$ cat src/rtl/csa_test_sched.sv
// Self-test sequencer for the single-fault-tolerant carry-select adder:
// test pass, fault localisation, spare routing, verify pass, then release.
module csa_test_sched #(
  parameter int NUM_BLK = 4,
  parameter int BLK_W   = 6,
  parameter int PAT_W   = 4,
  parameter int NUM_PAT = 16,
  parameter int SETTLE  = 1
) (
  input  logic                     clk,
  input  logic                     init,
  input  logic                     start,
  input  logic [BLK_W-1:0]         desired_output,
  input  logic [NUM_BLK*BLK_W-1:0] actual_output,
  output logic                     test,
  output logic [PAT_W-1:0]         test_data,
  output logic [2:0]               is,
  output logic [NUM_BLK-1:0]       ss,
  output logic [NUM_BLK-1:0]       fault_map,
  output logic                     busy,
  output logic                     done,
  output logic                     fail
);

  typedef enum logic [2:0] {
    S_IDLE, S_RUN, S_EVAL, S_VERIFY, S_CHECK, S_DONE, S_FAIL
  } state_t;

  state_t             state_q, state_d;
  logic [PAT_W-1:0]   td_q, td_d;
  logic [2:0]         settle_q, settle_d;
  logic [2:0]         is_q, is_d;
  logic [NUM_BLK-1:0] ss_q, ss_d;
  logic [NUM_BLK-1:0] fm_q, fm_d;
  logic [NUM_BLK-1:0] vm_q, vm_d;
  logic [NUM_BLK-1:0] mism;
  logic               last_settle, last_pat, single_fault;

  // Lowest set bit wins; only used when exactly one bit is set.
  function automatic logic [2:0] first_idx(input logic [NUM_BLK-1:0] m);
    logic [2:0] r;
    r = '0;
    for (int k = NUM_BLK - 1; k >= 0; k--) begin
      if (m[k]) r = 3'(k);
    end
    return r;
  endfunction

  always_comb begin
    for (int k = 0; k < NUM_BLK; k++) begin
      mism[k] = (actual_output[k*BLK_W +: BLK_W] != desired_output);
    end
  end

  assign last_settle  = (settle_q == 3'(SETTLE));
  assign last_pat     = (td_q == PAT_W'(NUM_PAT - 1));
  assign single_fault = (fm_q != '0) && ((fm_q & (fm_q - 1'b1)) == '0);

  always_comb begin
    state_d  = state_q;
    td_d     = td_q;
    settle_d = settle_q;
    is_d     = is_q;
    ss_d     = ss_q;
    fm_d     = fm_q;
    vm_d     = vm_q;
    case (state_q)
      S_IDLE, S_DONE, S_FAIL: begin
        if (start) begin
          state_d  = S_RUN;
          td_d     = '0;
          settle_d = '0;
          is_d     = '0;
          ss_d     = '0;
          fm_d     = '0;
          vm_d     = '0;
        end
      end
      S_RUN, S_VERIFY: begin
        if (last_settle) begin
          settle_d = '0;
          if (state_q == S_RUN) fm_d = fm_q | mism;
          else                  vm_d = vm_q | mism;
          if (last_pat) begin
            td_d    = '0;
            state_d = (state_q == S_RUN) ? S_EVAL : S_CHECK;
          end else begin
            td_d = td_q + 1'b1;
          end
        end else begin
          settle_d = settle_q + 3'd1;
        end
      end
      S_EVAL: begin
        if (fm_q == '0) begin
          state_d = S_DONE;
          is_d    = '0;
          ss_d    = '0;
        end else if (single_fault) begin
          state_d  = S_VERIFY;
          is_d     = first_idx(fm_q) + 3'd1;
          ss_d     = fm_q;
          td_d     = '0;
          settle_d = '0;
          vm_d     = '0;
        end else begin
          state_d = S_FAIL;
          is_d    = '0;
          ss_d    = '0;
        end
      end
      S_CHECK: begin
        // A dirty verify pass means the spare itself is bad: drop the repair.
        if (vm_q == '0) begin
          state_d = S_DONE;
        end else begin
          state_d = S_FAIL;
          is_d    = '0;
          ss_d    = '0;
        end
      end
      default: state_d = S_IDLE;
    endcase
  end

  always_ff @(posedge clk) begin
    if (init) begin
      state_q  <= S_IDLE;
      td_q     <= '0;
      settle_q <= '0;
      is_q     <= '0;
      ss_q     <= '0;
      fm_q     <= '0;
      vm_q     <= '0;
    end else begin
      state_q  <= state_d;
      td_q     <= td_d;
      settle_q <= settle_d;
      is_q     <= is_d;
      ss_q     <= ss_d;
      fm_q     <= fm_d;
      vm_q     <= vm_d;
    end
  end

  assign test      = (state_q == S_RUN) || (state_q == S_VERIFY);
  assign busy      = test || (state_q == S_EVAL) || (state_q == S_CHECK);
  assign done      = (state_q == S_DONE);
  assign fail      = (state_q == S_FAIL);
  assign test_data = td_q;
  assign is        = is_q;
  assign ss        = ss_q;
  assign fault_map = fm_q;

endmodule

$ cat config.mk
export PLATFORM = asap7
export DESIGN_NAME = csa_test_sched
export DESIGN_NICKNAME = d
export VERILOG_FILES = /design/src/rtl/csa_test_sched.sv
export SDC_FILE = /design/constraint.sdc
export NUM_CORES = 1
export LEC_CHECK = 0
export BUFFER_PORTS_ARGS = -buffer_cell BUFx2_ASAP7_75t_R
export CAP_MARGIN = 20
export CORE_UTILIZATION = 35
export CORNER = BC
export DETAILED_ROUTE_END_ITERATION = 12
export GPL_ROUTABILITY_DRIVEN = 0
export MAX_ROUTING_LAYER = M5
export PLACE_DENSITY = 0.59
export SLEW_MARGIN = 40
export SYNTH_ARGS = -nofsm -noshare
export SYNTH_HDL_FRONTEND = slang
export SYNTH_SLANG_ARGS = --single-unit
$ cat constraint.sdc
# times in ps, capacitances in fF
create_clock -name clk -period 230 [get_ports clk]
set_clock_uncertainty 10 [all_clocks]
set_input_delay 46 -clock clk [delete_from_list [all_inputs] [get_ports clk]]
set_output_delay 46 -clock clk [all_outputs]
set_load 1 [all_outputs]
$ cat asap7_excerpts/config.mk
# From asap7/config.mk (excerpt)
# The design's config.mk overrides what is set with ?=.
export DONT_USE_CELLS          = *x1p*_ASAP7* *xp*_ASAP7*
export DONT_USE_CELLS          += SDF* ICG*
export IO_PLACER_H             ?= M4
export IO_PLACER_V             ?= M5
export MIN_ROUTING_LAYER       ?= M2
export MIN_CLK_ROUTING_LAYER   ?= M4
export MAX_ROUTING_LAYER       ?= M7
$ cat asap7_excerpts/tech.lef
# From asap7/lef/asap7_tech_1x_201209.lef (excerpt)
LAYER M1
  TYPE ROUTING ;
  DIRECTION VERTICAL ;
  PITCH 0.036 ;
  WIDTH 0.018 ;
END M1
LAYER M2
  TYPE ROUTING ;
  DIRECTION HORIZONTAL ;
  WIDTH 0.018 ;
  PITCH 0.045 0.036 ;
END M2
LAYER M3
  TYPE ROUTING ;
  DIRECTION VERTICAL ;
  PITCH 0.036 ;
  WIDTH 0.018 ;
END M3
LAYER M4
  TYPE ROUTING ;
  DIRECTION HORIZONTAL ;
  PITCH 0.048 ;
  WIDTH 0.024 ;
END M4
LAYER M5
  TYPE ROUTING ;
  DIRECTION VERTICAL ;
  PITCH 0.048 ;
  WIDTH 0.024 ;
END M5
LAYER M6
  TYPE ROUTING ;
  DIRECTION HORIZONTAL ;
  PITCH 0.064 ;
  WIDTH 0.032 ;
END M6
LAYER M7
  TYPE ROUTING ;
  DIRECTION VERTICAL ;
  PITCH 0.064 ;
  WIDTH 0.032 ;
  TYPE ROUTING ;
  DIRECTION VERTICAL ;
END M7
# From asap7/lef/asap7sc7p5t_28_R_1x_220121a.lef (excerpt)
SITE asap7sc7p5t
  CLASS CORE ;
  SIZE 0.054 BY 0.270 ;
END asap7sc7p5t
$ cat asap7_excerpts/setRC.tcl
# From asap7/setRC.tcl (excerpt)
# Resistance in kohm and capacitance in fF, per um of wire. Final timing uses extracted values instead.
set_layer_rc -layer M2 -resistance 4.62311E-02 -capacitance 1.84542E-01
set_layer_rc -layer M3 -resistance 3.63251E-02 -capacitance 1.53955E-01
set_layer_rc -layer M4 -resistance 2.03083E-02 -capacitance 1.89434E-01
set_layer_rc -layer M5 -resistance 1.93005E-02 -capacitance 1.71593E-01
set_layer_rc -layer M6 -resistance 1.18619E-02 -capacitance 1.76146E-01
set_layer_rc -layer M7 -resistance 1.25311E-02 -capacitance 1.47030E-01
set_wire_rc -signal -resistance 3.23151E-02 -capacitance 1.73323E-01
set_wire_rc -clock -resistance 5.13971E-02 -capacitance 1.44549E-01
$ cat asap7_excerpts/cells.lib
/* Excerpt of the cell library that the flow read, with its values unchanged. It holds, for a
   selection of cell families, the type with the most total area after synthesis of the first run.
   Some cells of the worst setup path after layout of the first run are included. Delay tables are
   given for some arcs of that path, cut to the rows and columns near its slews and loads. Of an
   arc's conditions, only those that set its delay on the path are kept. Units and nominal
   conditions, the same in each file, are given once. Other cells, attributes and tables are
   omitted. */
/* asap7/lib/NLDM/asap7sc7p5t_INVBUF_RVT_FF_nldm_220122.lib.gz */
library (asap7sc7p5t_INVBUF_RVT_FF_nldm_211120) {
  delay_model : table_lookup;
  capacitive_load_unit (1,ff);
  leakage_power_unit : "1pW";
  time_unit : "1ps";
  voltage_unit : "1V";
  nom_temperature : 0;
  nom_voltage : 0.77;
  operating_conditions (PVT_0P77V_0C) {
    process : 1;
    temperature : 0;
    voltage : 0.77;
  }
  lu_table_template (delay_template_7x7_x1) {
    variable_1 : input_net_transition;
    variable_2 : total_output_net_capacitance;
  }
  cell (BUFx2_ASAP7_75t_R) {
    area : 0.0729;
    pin (Y) {
      direction : output;
      function : "A";
      max_capacitance : 92.16;
      timing () {
        related_pin : "A";
        timing_sense : positive_unate;
        timing_type : combinational;
        cell_fall (delay_template_7x7_x1) {
          index_1 ("5, 10");
          index_2 ("1.44, 2.88");
          values ( \
            "13.3951, 15.6055", \
            "15.033, 17.2451" \
          );
        }
      }
    }
    pin (A) {
      direction : input;
      capacitance : 0.577042;
      rise_capacitance : 0.577042;
      fall_capacitance : 0.576706;
    }
  }
  cell (BUFx3_ASAP7_75t_R) {
    area : 0.08748;
    pin (Y) {
      direction : output;
      function : "A";
      max_capacitance : 92.16;
      timing () {
        related_pin : "A";
        timing_sense : positive_unate;
        timing_type : combinational;
        cell_rise (delay_template_7x7_x1) {
          index_1 ("10, 20");
          index_2 ("1.44, 2.88, 5.76");
          values ( \
            "13.1278, 14.7776, 17.6644", \
            "15.8255, 17.495, 20.3944" \
          );
        }
      }
    }
    pin (A) {
      direction : input;
      capacitance : 0.693513;
      rise_capacitance : 0.693366;
      fall_capacitance : 0.693513;
    }
  }
  cell (BUFx4f_ASAP7_75t_R) {
    area : 0.11664;
    pin (Y) {
      direction : output;
      function : "A";
      max_capacitance : 184.32;
      timing () {
        related_pin : "A";
        timing_sense : positive_unate;
        timing_type : combinational;
        cell_fall (delay_template_7x7_x1) {
          index_1 ("10, 20");
          index_2 ("11.52, 23.04");
          values ( \
            "20.4654, 27.4395", \
            "23.497, 30.4303" \
          );
        }
      }
    }
    pin (A) {
      direction : input;
      capacitance : 1.08995;
      rise_capacitance : 1.08995;
      fall_capacitance : 1.08939;
    }
  }
  cell (INVx2_ASAP7_75t_R) {
    area : 0.05832;
    pin (Y) {
      direction : output;
      function : "!A";
      max_capacitance : 92.16;
      timing () {
        related_pin : "A";
        timing_sense : negative_unate;
        timing_type : combinational;
        cell_rise (delay_template_7x7_x1) {
          index_1 ("10, 20, 40");
          index_2 ("2.88, 5.76");
          values ( \
            "8.52927, 12.3304", \
            "11.2629, 15.8389", \
            "14.9511, 21.1601" \
          );
        }
      }
    }
    pin (A) {
      direction : input;
      capacitance : 1.32045;
      rise_capacitance : 1.31949;
      fall_capacitance : 1.32045;
    }
  }
}
/* asap7/lib/NLDM/asap7sc7p5t_OA_RVT_FF_nldm_211120.lib.gz */
library (asap7sc7p5t_OA_RVT_FF_nldm_211120) {
  cell (OA21x2_ASAP7_75t_R) {
    area : 0.10206;
    leakage_power () {
      value : 118.393;
    }
    pin (Y) {
      direction : output;
      function : "(A1 * B) + (A2 * B)";
      max_capacitance : 92.16;
    }
    pin (A1) {
      direction : input;
      capacitance : 0.618357;
      rise_capacitance : 0.61012;
      fall_capacitance : 0.618357;
    }
    pin (A2) {
      direction : input;
      capacitance : 0.64849;
      rise_capacitance : 0.64849;
      fall_capacitance : 0.648421;
    }
    pin (B) {
      direction : input;
      capacitance : 0.636321;
      rise_capacitance : 0.636321;
      fall_capacitance : 0.629252;
    }
  }
}
/* asap7/lib/NLDM/asap7sc7p5t_SIMPLE_RVT_FF_nldm_211120.lib.gz */
library (asap7sc7p5t_SIMPLE_RVT_FF_nldm_250407) {
  lu_table_template (delay_template_7x7) {
    variable_1 : input_net_transition;
    variable_2 : total_output_net_capacitance;
  }
  cell (XNOR2x2_ASAP7_75t_R) {
    area : 0.16038;
    cell_leakage_power : 154.365;
    leakage_power () {
      value : 154.365;
    }
    pin (Y) {
      direction : output;
      function : "(A * B) + (!A * !B)";
      max_capacitance : 92.16;
      timing () {
        related_pin : "A";
        timing_sense : negative_unate;
        timing_type : combinational;
        when : "!B";
        cell_fall (delay_template_7x7) {
          index_1 ("5, 10");
          index_2 ("1.44, 2.88");
          values ( \
            "24.3923, 26.9705", \
            "25.8455, 28.4222" \
          );
        }
      }
    }
    pin (A) {
      direction : input;
      capacitance : 1.08224;
      rise_capacitance : 1.07583;
      fall_capacitance : 1.08224;
    }
    pin (B) {
      direction : input;
      capacitance : 1.01434;
      rise_capacitance : 1.01434;
      fall_capacitance : 0.918217;
    }
  }
}
/* asap7/lib/NLDM/asap7sc7p5t_SEQ_RVT_FF_nldm_220123.lib */
library (asap7sc7p5t_SEQ_RVT_FF_nldm_220123) {
  lu_table_template (delay_template_7x7) {
    variable_1 : input_net_transition;
    variable_2 : total_output_net_capacitance;
  }
  cell (DFFHQNx1_ASAP7_75t_R) {
    area : 0.2916;
    leakage_power () {
      value : 150.698;
    }
    pin (QN) {
      direction : output;
      function : "IQN";
      max_capacitance : 46.08;
      timing () {
        related_pin : "CLK";
        timing_sense : non_unate;
        timing_type : rising_edge;
        cell_fall (delay_template_7x7) {
          index_1 ("10, 20, 40");
          index_2 ("0.72, 1.44");
          values ( \
            "33.746, 37.3171", \
            "36.461, 40.0331", \
            "40.3932, 43.9543" \
          );
        }
      }
    }
    pin (CLK) {
      direction : input;
      capacitance : 0.52201;
      rise_capacitance : 0.517449;
      fall_capacitance : 0.52201;
    }
    pin (D) {
      direction : input;
      capacitance : 0.62135;
      rise_capacitance : 0.62135;
      fall_capacitance : 0.619256;
    }
    ff (IQN,IQNN) {
      clocked_on : "CLK";
      next_state : "!D";
    }
  }
}
**Use of the excerpt's cells after synthesis of the first run**

Instances and area:

| library cell | number | total area (µm²) |
|---|---|---|
| DFFHQNx1 | 24 | 6.998 |
| XNOR2x2 | 22 | 3.528 |
| OA21x2 | 12 | 1.225 |
| BUFx2 | 4 | 0.292 |
| INVx2 | 3 | 0.175 |
| BUFx4f | 1 | 0.117 |
| types not in the excerpt (37) | 142 | 14.303 |
| total | 208 | 26.638 |

**Cell delays on the worst setup path of the routed design of the first run**

Loads are pin plus wire capacitance. Wire resistance can move a delay away from a plain table lookup.

- Kind: reg-to-output
- Launch clock arrival: 36.4 ps

Arcs:

| library cell | arc | transitions | wire delay to the input (ps) | input slew (ps) | fanout | output load (fF) | arc delay (ps) | output arrival (ps) |
|---|---|---|---|---|---|---|---|---|
| DFFHQNx1 | CLK -> QN | rise -> fall | 0.0 | 30.6 | 1 | 1.10 | 40.4 | 76.8 |
| BUFx4f | A -> Y | fall -> fall | 0.0 | 15.1 | 12 | 12.86 | 20.5 | 97.4 |
| INVx2 | A -> Y | fall -> rise | 2.1 | 22.7 | 5 | 3.89 | 13.4 | 112.9 |
| BUFx3 | A -> Y | rise -> rise | 0.1 | 17.2 | 3 | 2.65 | 16.4 | 129.4 |
| XNOR2x2 | A -> Y | rise -> fall | 0.3 | 9.0 | 1 | 0.59 | 24.0 | 153.7 |
| BUFx2 | A -> Y | fall -> fall | 0.0 | 6.4 | 1 | 1.12 | 13.3 | 167.1 |

- Arrival: 167.2 ps
- Data required time: 174.0 ps
- Slack: 6.8 ps

==> insert_results.sql, run 1 <==
INSERT INTO impl_metrics (metric_group, metric, value, unit) VALUES
('timing', 'hold_viol', '0', ''),
('critical_path', 'cp.buffers_inverters', '4', ''),
('drt', 'first_drt_iteration_drcs', '49', ''),
('critical_path', 'crit_type', 'flop to primary output', ''),
('timing', 'setup_viol', '0', ''),
('timing', 'relSlewSlack', '80.6', '%'),
('synthesis', 'synthArstFlopShare', '0', '%'),
('critical_path', 'critical_path.max_fanout', '12', ''),
('timing', 'post-route-worst-setup-slack', '6.85', 'ps'),
('floorplanning', 'placementRows', '32', ''),
('synthesis', 'synth_top_cell_area_share', '26.3', '%'),
('critical_path', 'worst-endpoint-required', '174', 'ps'),
('synthesis', 'synth_top_cells_by_area', 'DFFHQNx1_ASAP7_75t_R (26%), XNOR2x2_ASAP7_75t_R (13%), OA21x2_ASAP7_75t_R (4.6%)', ''),
('timing', 'worst_margin_pin_slew', '62.1', 'ps'),
('floorplanning', 'horizontal_die_dimension', '10.7', 'um'),
('drt', 'routed_m2_length', '220', 'um'),
('synthesis', 'synthesis.instances', '208', ''),
('clock_tree', 'root_buffer', 'BUFx2_ASAP7_75t_R', ''),
('critical_path', 'crit_path_max_incr_delay', '40', 'ps'),
('synthesis', 'synth.yosys.warnings', '1', ''),
('grt', 'total_global_routing_overflow', '0', ''),
('critical_path', 'critical_path.cell_chain', 'BUFx4f, INVx2, BUFx3, XNOR2x2, BUFx2', ''),
('floorplanning', 'core-area', '75.1', 'sq um'),
('clock_tree', 'tritoncts_num_sinks', '24', ''),
('power', 'final_power', '0.00102', 'W'),
('critical_path', 'critical_path.endpoint', 'busy', ''),
('critical_path', 'timing.critical_path.from', 'state_q[2]$_SDFFE_PP0P_', ''),
('synthesis', 'ys_dominant_reg_cell', 'DFFHQNx1_ASAP7_75t_R', ''),
('grt', 'grt_pass1_wl', '835', 'um'),
('status', 'status', 'completed', ''),
('synthesis', 'post_synth_instance_area', '26.6', 'sq um'),
('final_layout', 'post_layout_instance_count_excluding_filler_cells', '324', ''),
('synthesis', 'synthTopCellsByCount', 'DFFHQNx1_ASAP7_75t_R (24), INVx1_ASAP7_75t_R (23), XNOR2x2_ASAP7_75t_R (22)', ''),
('clock_tree', 'cts_made_buffers', '3', ''),
('timing', 'clock_period_minus_final_worst_setup_slack', '223', 'ps'),
('floorplanning', 'io-pin-count', '52', ''),
('clock_tree', 'cts-hold-fix-buffers', '0', ''),
('run', 'max-cap-violations', '0', ''),
('clock_tree', 'clock_pin_slew_on_the_worst_setup_and_hold_paths', '31', 'ps'),
('timing', 'rsz0062_at_grt', 'no', ''),
('timing', 'fmax', '4480', 'MHz'),
('critical_path', 'crit_family', 'buffers and inverters', ''),
('synthesis', 'synth_area_leader_cell', 'DFFHQNx1_ASAP7_75t_R', ''),
('power', 'powerDensity', '31800', 'nW/um^2'),
('timing', 'totalNegativeSetupSlack', '0', 'ps'),
('min_path', 'worstHoldPathType', 'primary input to flop', ''),
('synthesis', 'synth_sequential_area_ratio', '26.3', '%'),
('critical_path', 'arrival', '167', 'ps'),
('final_layout', 'n_antenna_cell', '0', ''),
('synthesis', 'post_synthesis_register_bit_count', '24', ''),
('timing', 'number_of_pins_with_negative_max_slew_slack_in_the_final_report', '0', ''),
('synthesis', 'most_frequent_cell_after_synthesis', 'DFFHQNx1_ASAP7_75t_R', ''),
('clock_tree', 'cts-htree-levels', '1', ''),
('critical_path', 'cp-start-kind', 'flop', ''),
('place', 'dpl.cell_count', '319', ''),
('critical_path', 'critPathSlowestCell', 'DFFHQNx1_ASAP7_75t_R', ''),
('place', 'number_of_buffer_cells_added_on_primary_ports', '51', ''),
('drt', 'm3WireLength', '237', 'um'),
('synthesis', 'synth.lib_cells_used.distinct', '43', ''),
('final_layout', 'nets', '294', ''),
('grt', 'grt_pass1_vias', '1872', ''),
('critical_path', 'reg2regPathDepth', '6', ''),
('final_layout', 'fill_cells', '407', ''),
('drt', 'drc', '0', ''),
('place', 'placement_stage_worst_setup_slack', '17.9', 'ps'),
('final_layout', 'layout.area.seq', '7.00', 'sq um'),
('final_layout', 'post_route_cells_drive_above_1_share', '50.4', '%'),
('drt', 'num_vias', '1908', ''),
('drt', 'finalWirelength', '516', 'um'),
('drt', 'm4_wirelength', '40', 'um'),
('timing', 'final_min_period_over_clock_period', '97.0', '%');
-- worst min path at each step --
stage	end	cells after the start	startpoint
2_1_floorplan	vm_q[0]$_SDFFE_PP0P_	1	vm_q[0]$_SDFFE_PP0P_
3_3_place_gp	vm_q[0]$_SDFFE_PP0P_	1	vm_q[0]$_SDFFE_PP0P_
3_5_place_dp	vm_q[0]$_SDFFE_PP0P_	1	vm_q[0]$_SDFFE_PP0P_
4_1_cts	test_data[2]$_SDFFE_PP0P_	2	init
5_1_grt	test_data[2]$_SDFFE_PP0P_	2	init
6_report	test_data[3]$_SDFFE_PP0P_	2	init
-- cells in the final DEF, fill, tap and decap left out, drive strengths merged, types with 3 or more instances in the layout --
| cell | Yosys | final |
|---|---|---|
| AND2 | 6 | 6 |
| DFFHQN | 24 | 24 |
| BUF | 10 | 62 |
| NOR2 | 10 | 10 |
| AND4 | 7 | 7 |
| OA211 | 6 | 6 |
| AND3 | 12 | 12 |
| AOI211 | 3 | 3 |
| NOR3 | 3 | 3 |
| OR2 | 3 | 3 |
| INV | 28 | 28 |
| NAND2 | 13 | 13 |
| AOI21 | 7 | 7 |
| OA21 | 12 | 12 |
| XNOR2 | 23 | 23 |
| AO221 | 3 | 3 |
| AO21 | 9 | 9 |
| OR3 | 13 | 13 |
-- sequential cells by signal (all words and copies together), names as in the netlist --
signal	cells
test_data	4
is	3
ss	3
fault_map	4
vm_q	4
state_q	3
settle_q	3
-- cells by family after synthesis --
group / Yosys count / share of synthesized area (%)
AOI/OAI and AO/OA: 50 / 23.2
buffers and inverters: 38 / 9.25
DFF: 24 / 26.3
xor gates and xnor gates: 25 / 15.2
adders and majority gates: 1 / 0.493
and+or+nand+nor: 70 / 25.6
-- per-stage QoR --
step	utilization (%)	hold WS (ps)	instance area [sq um]
final	42.7	14.0	32.1
after global routing	42.7	12.9	32.1
after CTS	42.6	12.2	32.0
after detailed placement	42.1	25.9	31.6
after global placement	42.1	25.2	31.6
after floorplan	-	24.4	26.6
-- where the power goes --
group          leakage [nW]  internal (W)  switching [W]
registers              3.92      0.000233      0.0000523
logic                  16.5      0.000329       0.000327
clock network         0.217     0.0000283      0.0000501
-- final cells by class --
type,count,area share (%)
clock buffers,4,1.05
inverters,28,4.14
multi-input cells,146,53.6
flip-flops and latches,24,21.8
well taps,64,5.82
repair buffers,58,13.6
-- routing by layer --
| metal | GRT usage (%) | part of all wire (%) |
|---|---|---|
| M4 | 1.91 | 7.8 |
| M7 | - | 0 |
| M5 | 2.06 | 3.5 |
| M3 | 10.7 | 46 |
| M2 | 13.2 | 43 |
| M6 | - | 0 |
-- timing repair --
action / in CTS / in global routing
endpoints found under the hold margin: 0 / 0
setup buffers: 1 / 0
resized for setup: 0 / 1
endpoints found under the setup margin: 1 / 1
cloned: 0 / 0
Power figures use the tool's default switching activity.
==> inputs of run 2 (changes only) <==
--- a/config.mk
+++ b/config.mk
@@ -5,6 +5,7 @@
 export SDC_FILE = /design/constraint.sdc
 export NUM_CORES = 1
 export LEC_CHECK = 0
+export ABC_AREA = 1
 export BUFFER_PORTS_ARGS = -buffer_cell BUFx2_ASAP7_75t_R
 export CAP_MARGIN = 20
 export CORE_UTILIZATION = 35
@@ -12,7 +13,7 @@
 export DETAILED_ROUTE_END_ITERATION = 12
 export GPL_ROUTABILITY_DRIVEN = 0
 export MAX_ROUTING_LAYER = M5
-export PLACE_DENSITY = 0.59
+export PLACE_DENSITY = 0.58
 export SLEW_MARGIN = 40
 export SYNTH_ARGS = -nofsm -noshare
 export SYNTH_HDL_FRONTEND = slang
==> run 2 against run 1 <==
Setup slack improved by 1.0 ps. Final cell count up 12%. Sequential share of layout area decreased by 2.2 points. Area after synthesis is 12% higher. Die area up 9.9%. Sequential power down 7.3%. Critical path type unchanged. Critical endpoint is now test. Largest cell class unchanged.
==> insert_results.sql, run 2 <==
INSERT INTO impl_metrics (metric_group, metric, value, unit) VALUES
('status', 'status', 'completed', ''),
('drt', 'final_antenna_net_count', '0', ''),
('clock_tree', 'cts_max_path_buffers', '2', ''),
('clock_tree', 'root_buffer', 'BUFx2_ASAP7_75t_R', ''),
('critical_path', 'arrival', '166', 'ps'),
('place', 'place_hpwl', '496', 'um'),
('critical_path', 'worst-endpoint-required', '174', 'ps'),
('synthesis', 'most_frequent_cell_after_synthesis', 'NAND2x1_ASAP7_75t_R', ''),
('timing', 'final_min_period_over_clock_period', '96.6', '%'),
('floorplanning', 'core-area', '81.8', 'sq um'),
('clock_tree', 'tritoncts_num_sinks', '24', ''),
('power', 'power.static_leakage', '23.5', 'nW'),
('synthesis', 'ys_dominant_reg_cell', 'DFFHQNx1_ASAP7_75t_R', ''),
('drt', 'via_per_inst', '5.74', ''),
('synthesis', 'post_synthesis_register_bit_count', '24', ''),
('floorplanning', 'floorplan.die_area', '126', 'sq um'),
('critical_path', 'critical_path.endpoint_type', 'primary output', ''),
('synthesis', 'synthesis.instances', '237', ''),
('timing', 'fmax', '4500', 'MHz'),
('floorplanning', 'horizontal_die_dimension', '11.2', 'um'),
('synthesis', 'post_synth_instance_area', '29.9', 'sq um'),
('critical_path', 'cp-start-kind', 'flop', ''),
('drt', 'num_vias', '2084', ''),
('place', 'placement_stage_worst_setup_slack', '15.7', 'ps'),
('synthesis', 'synthesis.area_per_instance', '0.126', 'sq um'),
('synthesis', 'synth.yosys.warnings', '1', ''),
('timing', 'totalNegativeSetupSlack', '0', 'ps'),
('timing', 'relSlewSlack', '82.6', '%'),
('floorplanning', 'placementRows', '33', ''),
('synthesis', 'synth_top_cell_area_share', '23.4', '%'),
('timing', 'clock_period_minus_final_worst_setup_slack', '222', 'ps'),
('synthesis', 'synthArstFlopShare', '0', '%'),
('final_layout', 'layout.cells.most_common', 'BUFx2_ASAP7_75t_R', ''),
('synthesis', 'synth_sequential_area_ratio', '23.4', '%'),
('drt', 'm3WireLength', '260', 'um'),
('grt', 'total_global_routing_overflow', '0', ''),
('timing', 'setup_viol', '0', ''),
('drt', 'drt_pass1_iterations', '3', ''),
('final_layout', 'commonest_non_fill_non_tap_cells_in_the_layout', 'BUFx2_ASAP7_75t_R (54), NAND2x1_ASAP7_75t_R (30), INVx1_ASAP7_75t_R (28)', ''),
('drt', 'drc', '0', ''),
('min_path', 'worstHoldPathType', 'primary input to flop', ''),
('drt', 'm4_wirelength', '48', 'um'),
('floorplanning', 'io-pin-count', '52', ''),
('drt', 'top_signal_layer_used', 'M5', ''),
('final_layout', 'fill_cells', '455', ''),
('synthesis', 'synth.lib_cells_used.distinct', '29', ''),
('power', 'irDropWorstVdd', '5.45', 'mV'),
('grt', 'grt_start_max_net_pins', '14', ''),
('drt', 'detail_route.wl_per_cell', '1.57', 'um'),
('clock_tree', 'clock_pin_slew_on_the_worst_setup_and_hold_paths', '33', 'ps'),
('synthesis', 'synth_top_cells_by_area', 'DFFHQNx1_ASAP7_75t_R (23%), XNOR2x2_ASAP7_75t_R (13%), AOI21x1_ASAP7_75t_R (9.8%)', ''),
('critical_path', 'crit_type', 'flop to primary output', ''),
('floorplanning', 'dieHeight', '11.2', 'um'),
('clock_tree', 'cts_made_buffers', '3', ''),
('timing', 'rsz0062_at_grt', 'no', ''),
('final_layout', 'nets', '331', ''),
('synthesis', 'synthesis.nets', '270', ''),
('clock_tree', 'worstSkewPairLatency', '38', 'ps'),
('final_layout', 'layout-area-overhead-vs-synth', '20.1', '%'),
('timing', 'hold_viol', '0', ''),
('clock_tree', 'cts_tree', 'done', ''),
('power', 'powerDensity', '29000', 'nW/um^2'),
('grt', 'grt_pass1_vias', '2054', ''),
('clock_tree', 'cts-hold-fix-buffers', '0', ''),
('grt', 'grt_pass1_wl', '941', 'um'),
('drt', 'finalWirelength', '571', 'um'),
('timing', 'number_of_pins_with_negative_max_slew_slack_in_the_final_report', '0', ''),
('grt', 'grt_util_all_layers', '7.59', '%'),
('drt', 'first_drt_iteration_drcs', '34', ''),
('synthesis', 'synthTopCellsByCount', 'NAND2x1_ASAP7_75t_R (30), INVx1_ASAP7_75t_R (28), AOI21x1_ASAP7_75t_R (25)', ''),
('critical_path', 'critical_path.max_fanout', '10', ''),
('run', 'max-cap-violations', '0', ''),
('final_layout', 'n_antenna_cell', '0', ''),
('drt', 'routed_m2_length', '248', 'um'),
('timing', 'post-route-worst-setup-slack', '7.86', 'ps'),
('clock_tree', 'cts-htree-levels', '1', ''),
('timing', 'worst_margin_pin_slew', '55.6', 'ps'),
('place', 'number_of_buffer_cells_added_on_primary_ports', '51', ''),
('synthesis', 'synth_area_leader_cell', 'DFFHQNx1_ASAP7_75t_R', ''),
('floorplanning', 'initial_utilization', '36.6', '%'),
('final_layout', 'post_route_cells_drive_above_1_share', '40.1', '%');
-- run 2: layout make-up --
| cell class | instances | area, sq um | area share, % |
|---|---|---|---|
| Tap cell | 66 | 1.92 | 5.36 |
| Clock buffer | 4 | 0.335 | 0.934 |
| Inverter | 33 | 1.69 | 4.71 |
| Timing Repair Buffer | 65 | 5.00 | 13.9 |
| Sequential cell | 24 | 7.04 | 19.6 |
| Multi-Input combinational cell | 171 | 19.9 | 55.5 |
-- run 2: logic make-up (layout without fill, tap and decap cells) --
kind of cell,Yosys count,after routing,share of synthesized area (%)
buf+inv,42,102,10.0
xor+xnor,25,25,13.4
compound gates,61,61,23.4
flops,24,24,23.4
simple gates,85,85,29.8
-- run 2: path summary, 6_finish.rpt --
path	startpoint	end	slack [ps]	cells after the start
setup / recovery	state_q[0]$_SDFFE_PP0P_	test	8	4
hold / removal	init	settle_q[2]$_SDFFE_PP0P_	12	2
setup reg to reg	state_q[0]$_SDFFE_PP0P_	test_data[3]$_SDFFE_PP0P_	11	8
hold reg to reg	vm_q[1]$_SDFFE_PP0P_	vm_q[1]$_SDFFE_PP0P_	27	1
-- run 2: repair_timing --
action	4_1_cts	5_1_grt
hold endpoints to repair	0	0
endpoints found under the setup margin	2	2
gates resized for setup	1	3
setup buffers	1	0
-- run 2: critical path, stage by stage, from the launching register on --
cell                  delay [ps]
DFFHQNx2_ASAP7_75t_R          59
BUFx3_ASAP7_75t_R             22
NOR2x2_ASAP7_75t_R            10
BUFx6f_ASAP7_75t_R            17
BUFx2_ASAP7_75t_R             16
-- run 2: report_power, final --
group	leakage (nW)	switching [W]	internal (W)	total, W
clock	0.217	0.0000524	0.0000284	0.0000808
sequential	4.05	0.0000459	0.000219	0.000265
combinational	19.2	0.000430	0.000266	0.000696
total	23.5	0.000529	0.000513	0.00104
-- run 2: routing by layer --
metal	up-vias	track usage (%)
M1	885	-
M7	-	-
M5	0	1.74
M3	101	10.9
M6	0	-
M2	1083	14.0
M4	15	1.81
-- run 2: stage by stage --
step	cell area (sq um)	power (W)	instances	utilization [%]	hold WS [ps]
after global placement	35.4	0.000964	358	43.3	25.9
after detailed placement	35.4	0.000964	358	43.3	26.2
after CTS	35.9	0.00104	363	43.9	12.0
final	35.9	0.00104	363	43.9	11.7
after global routing	35.9	0.00108	363	43.9	11.7
after floorplan	29.9	0.000868	237	-	24.1
==> inputs of run 3 (changes only) <==
--- a/config.mk
+++ b/config.mk
@@ -13,7 +13,7 @@
 export DETAILED_ROUTE_END_ITERATION = 12
 export GPL_ROUTABILITY_DRIVEN = 0
 export MAX_ROUTING_LAYER = M5
-export PLACE_DENSITY = 0.58
+export PLACE_DENSITY = 0.68
 export SLEW_MARGIN = 40
 export SYNTH_ARGS = -nofsm -noshare
 export SYNTH_HDL_FRONTEND = slang
==> run 3 against run 2 <==
Global-route usage shrank 0.31 points. Flip-flop and latch count stayed put. Clock-buffer cell count down 1. Clock power fell by 8.8%. Die area unchanged.
==> insert_results.sql, run 3 (same netlist as run 2, synthesis figures left out) <==
INSERT INTO impl_metrics (metric_group, metric, value, unit) VALUES
('critical_path', 'critical_path.endpoint', 'busy', ''),
('place', 'placement_stage_worst_setup_slack', '13.3', 'ps'),
('run', 'max-cap-violations', '0', ''),
('final_layout', 'final_util', '43.4', '%'),
('clock_tree', 'cts_made_buffers', '3', ''),
('timing', 'relSlewSlack', '78.5', '%'),
('floorplanning', 'core-area', '81.8', 'sq um'),
('final_layout', 'n_antenna_cell', '0', ''),
('timing', 'hold_viol', '0', ''),
('power', 'powerDensity', '28600', 'nW/um^2'),
('grt', 'grt_util_all_layers', '7.28', '%'),
('grt', 'total_global_routing_overflow', '0', ''),
('drt', 'detail_route.wl_per_cell', '1.50', 'um'),
('critical_path', 'worst_case_register_to_register_setup_slack', '19', 'ps'),
('final_layout', 'fill_cells', '432', ''),
('final_layout', 'nets', '327', ''),
('timing', 'post-route-worst-setup-slack', '6.80', 'ps'),
('grt', 'grt_pass1_wl', '914', 'um'),
('final_layout', 'commonest_non_fill_non_tap_cells_in_the_layout', 'BUFx2_ASAP7_75t_R (54), NAND2x1_ASAP7_75t_R (30), INVx1_ASAP7_75t_R (28)', ''),
('critical_path', 'critical_path.endpoint_type', 'primary output', ''),
('clock_tree', 'root_buffer', 'BUFx2_ASAP7_75t_R', ''),
('place', 'place_hpwl', '468', 'um'),
('timing', 'final_min_period_over_clock_period', '97.0', '%'),
('critical_path', 'critical_register_to_register_path_endpoint', 'vm_q[1]$_SDFFE_PP0P_', ''),
('critical_path', 'timing.critical_path.from', 'state_q[1]$_SDFFE_PP0P_', ''),
('drt', 'via_per_inst', '5.64', ''),
('timing', 'setup_viol', '0', ''),
('grt', 'grt_pass1_vias', '2088', ''),
('final_layout', 'layout.cells.most_common', 'BUFx2_ASAP7_75t_R', ''),
('final_layout', 'post_route_cells_drive_above_1_share', '39.2', '%'),
('power', 'power.static_leakage', '23.0', 'nW'),
('critical_path', 'crit_type', 'flop to primary output', ''),
('drt', 'drc', '0', ''),
('drt', 'drt_pass1_iterations', '3', ''),
('status', 'status', 'completed', ''),
('floorplanning', 'io-pin-count', '52', ''),
('timing', 'clock_period_minus_final_worst_setup_slack', '223', 'ps'),
('place', 'number_of_buffer_cells_added_on_primary_ports', '51', ''),
('grt', 'grt_start_max_net_pins', '16', ''),
('critical_path', 'worst-endpoint-required', '174', 'ps'),
('clock_tree', 'cts-htree-levels', '1', ''),
('timing', 'fmax', '4480', 'MHz'),
('timing', 'rsz0062_at_grt', 'no', ''),
('drt', 'first_drt_iteration_drcs', '34', ''),
('clock_tree', 'worstSkewPairLatency', '38', 'ps'),
('clock_tree', 'cts_max_path_buffers', '2', ''),
('clock_tree', 'cts_tree', 'done', ''),
('clock_tree', 'clock_pin_slew_on_the_worst_setup_and_hold_paths', '33', 'ps'),
('floorplanning', 'horizontal_die_dimension', '11.2', 'um'),
('timing', 'number_of_pins_with_negative_max_slew_slack_in_the_final_report', '0', ''),
('timing', 'worst_margin_pin_slew', '68.7', 'ps'),
('critical_path', 'critical_path.reg2reg.startpoint', 'state_q[2]$_SDFFE_PP0P_', ''),
('clock_tree', 'cts-hold-fix-buffers', '0', ''),
('power', 'irDropWorstVdd', '7.36', 'mV'),
('critical_path', 'reg2regPathDepth', '8', ''),
('critical_path', 'cp-start-kind', 'flop', ''),
('drt', 'finalWirelength', '539', 'um'),
('floorplanning', 'initial_utilization', '36.6', '%'),
('timing', 'totalNegativeSetupSlack', '0', 'ps'),
('critical_path', 'arrival', '167', 'ps'),
('floorplanning', 'placementRows', '33', ''),
('clock_tree', 'tritoncts_num_sinks', '24', ''),
('floorplanning', 'floorplan.die_area', '126', 'sq um'),
('floorplanning', 'dieHeight', '11.2', 'um'),
('drt', 'final_antenna_net_count', '0', ''),
('min_path', 'worstHoldPathType', 'primary input to flop', ''),
('drt', 'num_vias', '2026', ''),
('critical_path', 'critical_path.max_fanout', '4', ''),
('final_layout', 'layout-area-overhead-vs-synth', '18.7', '%');
==> run 3: cell types whose count changed in the layout (fill, tap and decap cells not counted), sizes merged <==
cell | before | now
INV | 33 | 34
BUF | 69 | 64
==> run 3: worst max-delay path, stage by stage (launching register included) <==
cell	delay [ps]
DFFHQNx2_ASAP7_75t_R	57
BUFx3_ASAP7_75t_R	22
AO21x1_ASAP7_75t_R	24
NAND2x1_ASAP7_75t_R	11
BUFx2_ASAP7_75t_R	15
==> run 3: power breakdown <==
part	switching (W)	internal [W]	total (W)	leakage, nW
combinational	0.000426	0.000256	0.000683	18.7
sequential	0.0000417	0.000219	0.000260	4.05
clock	0.0000531	0.0000205	0.0000737	0.179
total	0.000521	0.000496	0.00102	23.0
==> run 3: layout make-up <==
cell class              instances  area, sq um  share of cell area (%)
multi-input cells             171         19.9                    56.1
flip-flops and latches         24         7.04                    19.8
repair buffers                 61         4.65                    13.1
well taps                      66         1.92                    5.42
inverters                      33         1.68                    4.72
clock buffers                   3        0.219                   0.616
clock inverters                 1       0.0729                   0.205
==> run 3: repair_timing <==
action / in CTS / in global routing
setup buffers: 1 / 0
pin swaps: 0 / 0
gates resized for setup: 1 / 2
setup endpoints to repair: 1 / 2
==> run 3: per-layer routing <==
layer	global-route usage (%)	wire, um	vias up
M2	13.7	240	1048
M3	10.3	244	87
M7	-	0	-
M4	2.00	43	14
M1	-	-	877
M6	-	0	0
M5	1.31	11	0
==> run 3: per-stage QoR <==
stage,instance area [sq um],total power [W],hold slack [ps],std cells
2_1_floorplan,29.9,0.000868,24.1,237
3_3_place_gp,35.0,0.000944,25.3,354
3_5_place_dp,35.0,0.000945,25.9,354
4_1_cts,35.5,0.00102,23.2,359
5_1_grt,35.5,0.00106,23.4,359
6_report,35.5,0.00102,22.6,359
==> run 3: worst min path at each step <==
| stage | startpoint | to | cells after the start |
|---|---|---|---|
| floorplan | vm_q[1]$_SDFFE_PP0P_ | vm_q[1]$_SDFFE_PP0P_ | 1 |
| global placement | vm_q[1]$_SDFFE_PP0P_ | vm_q[1]$_SDFFE_PP0P_ | 1 |
| detailed placement | vm_q[1]$_SDFFE_PP0P_ | vm_q[1]$_SDFFE_PP0P_ | 1 |
| CTS | init | is[2]$_SDFFE_PP0P_ | 2 |
| global route | init | ss[0]$_SDFFE_PP0P_ | 2 |
| finish | init | is[2]$_SDFFE_PP0P_ | 2 |
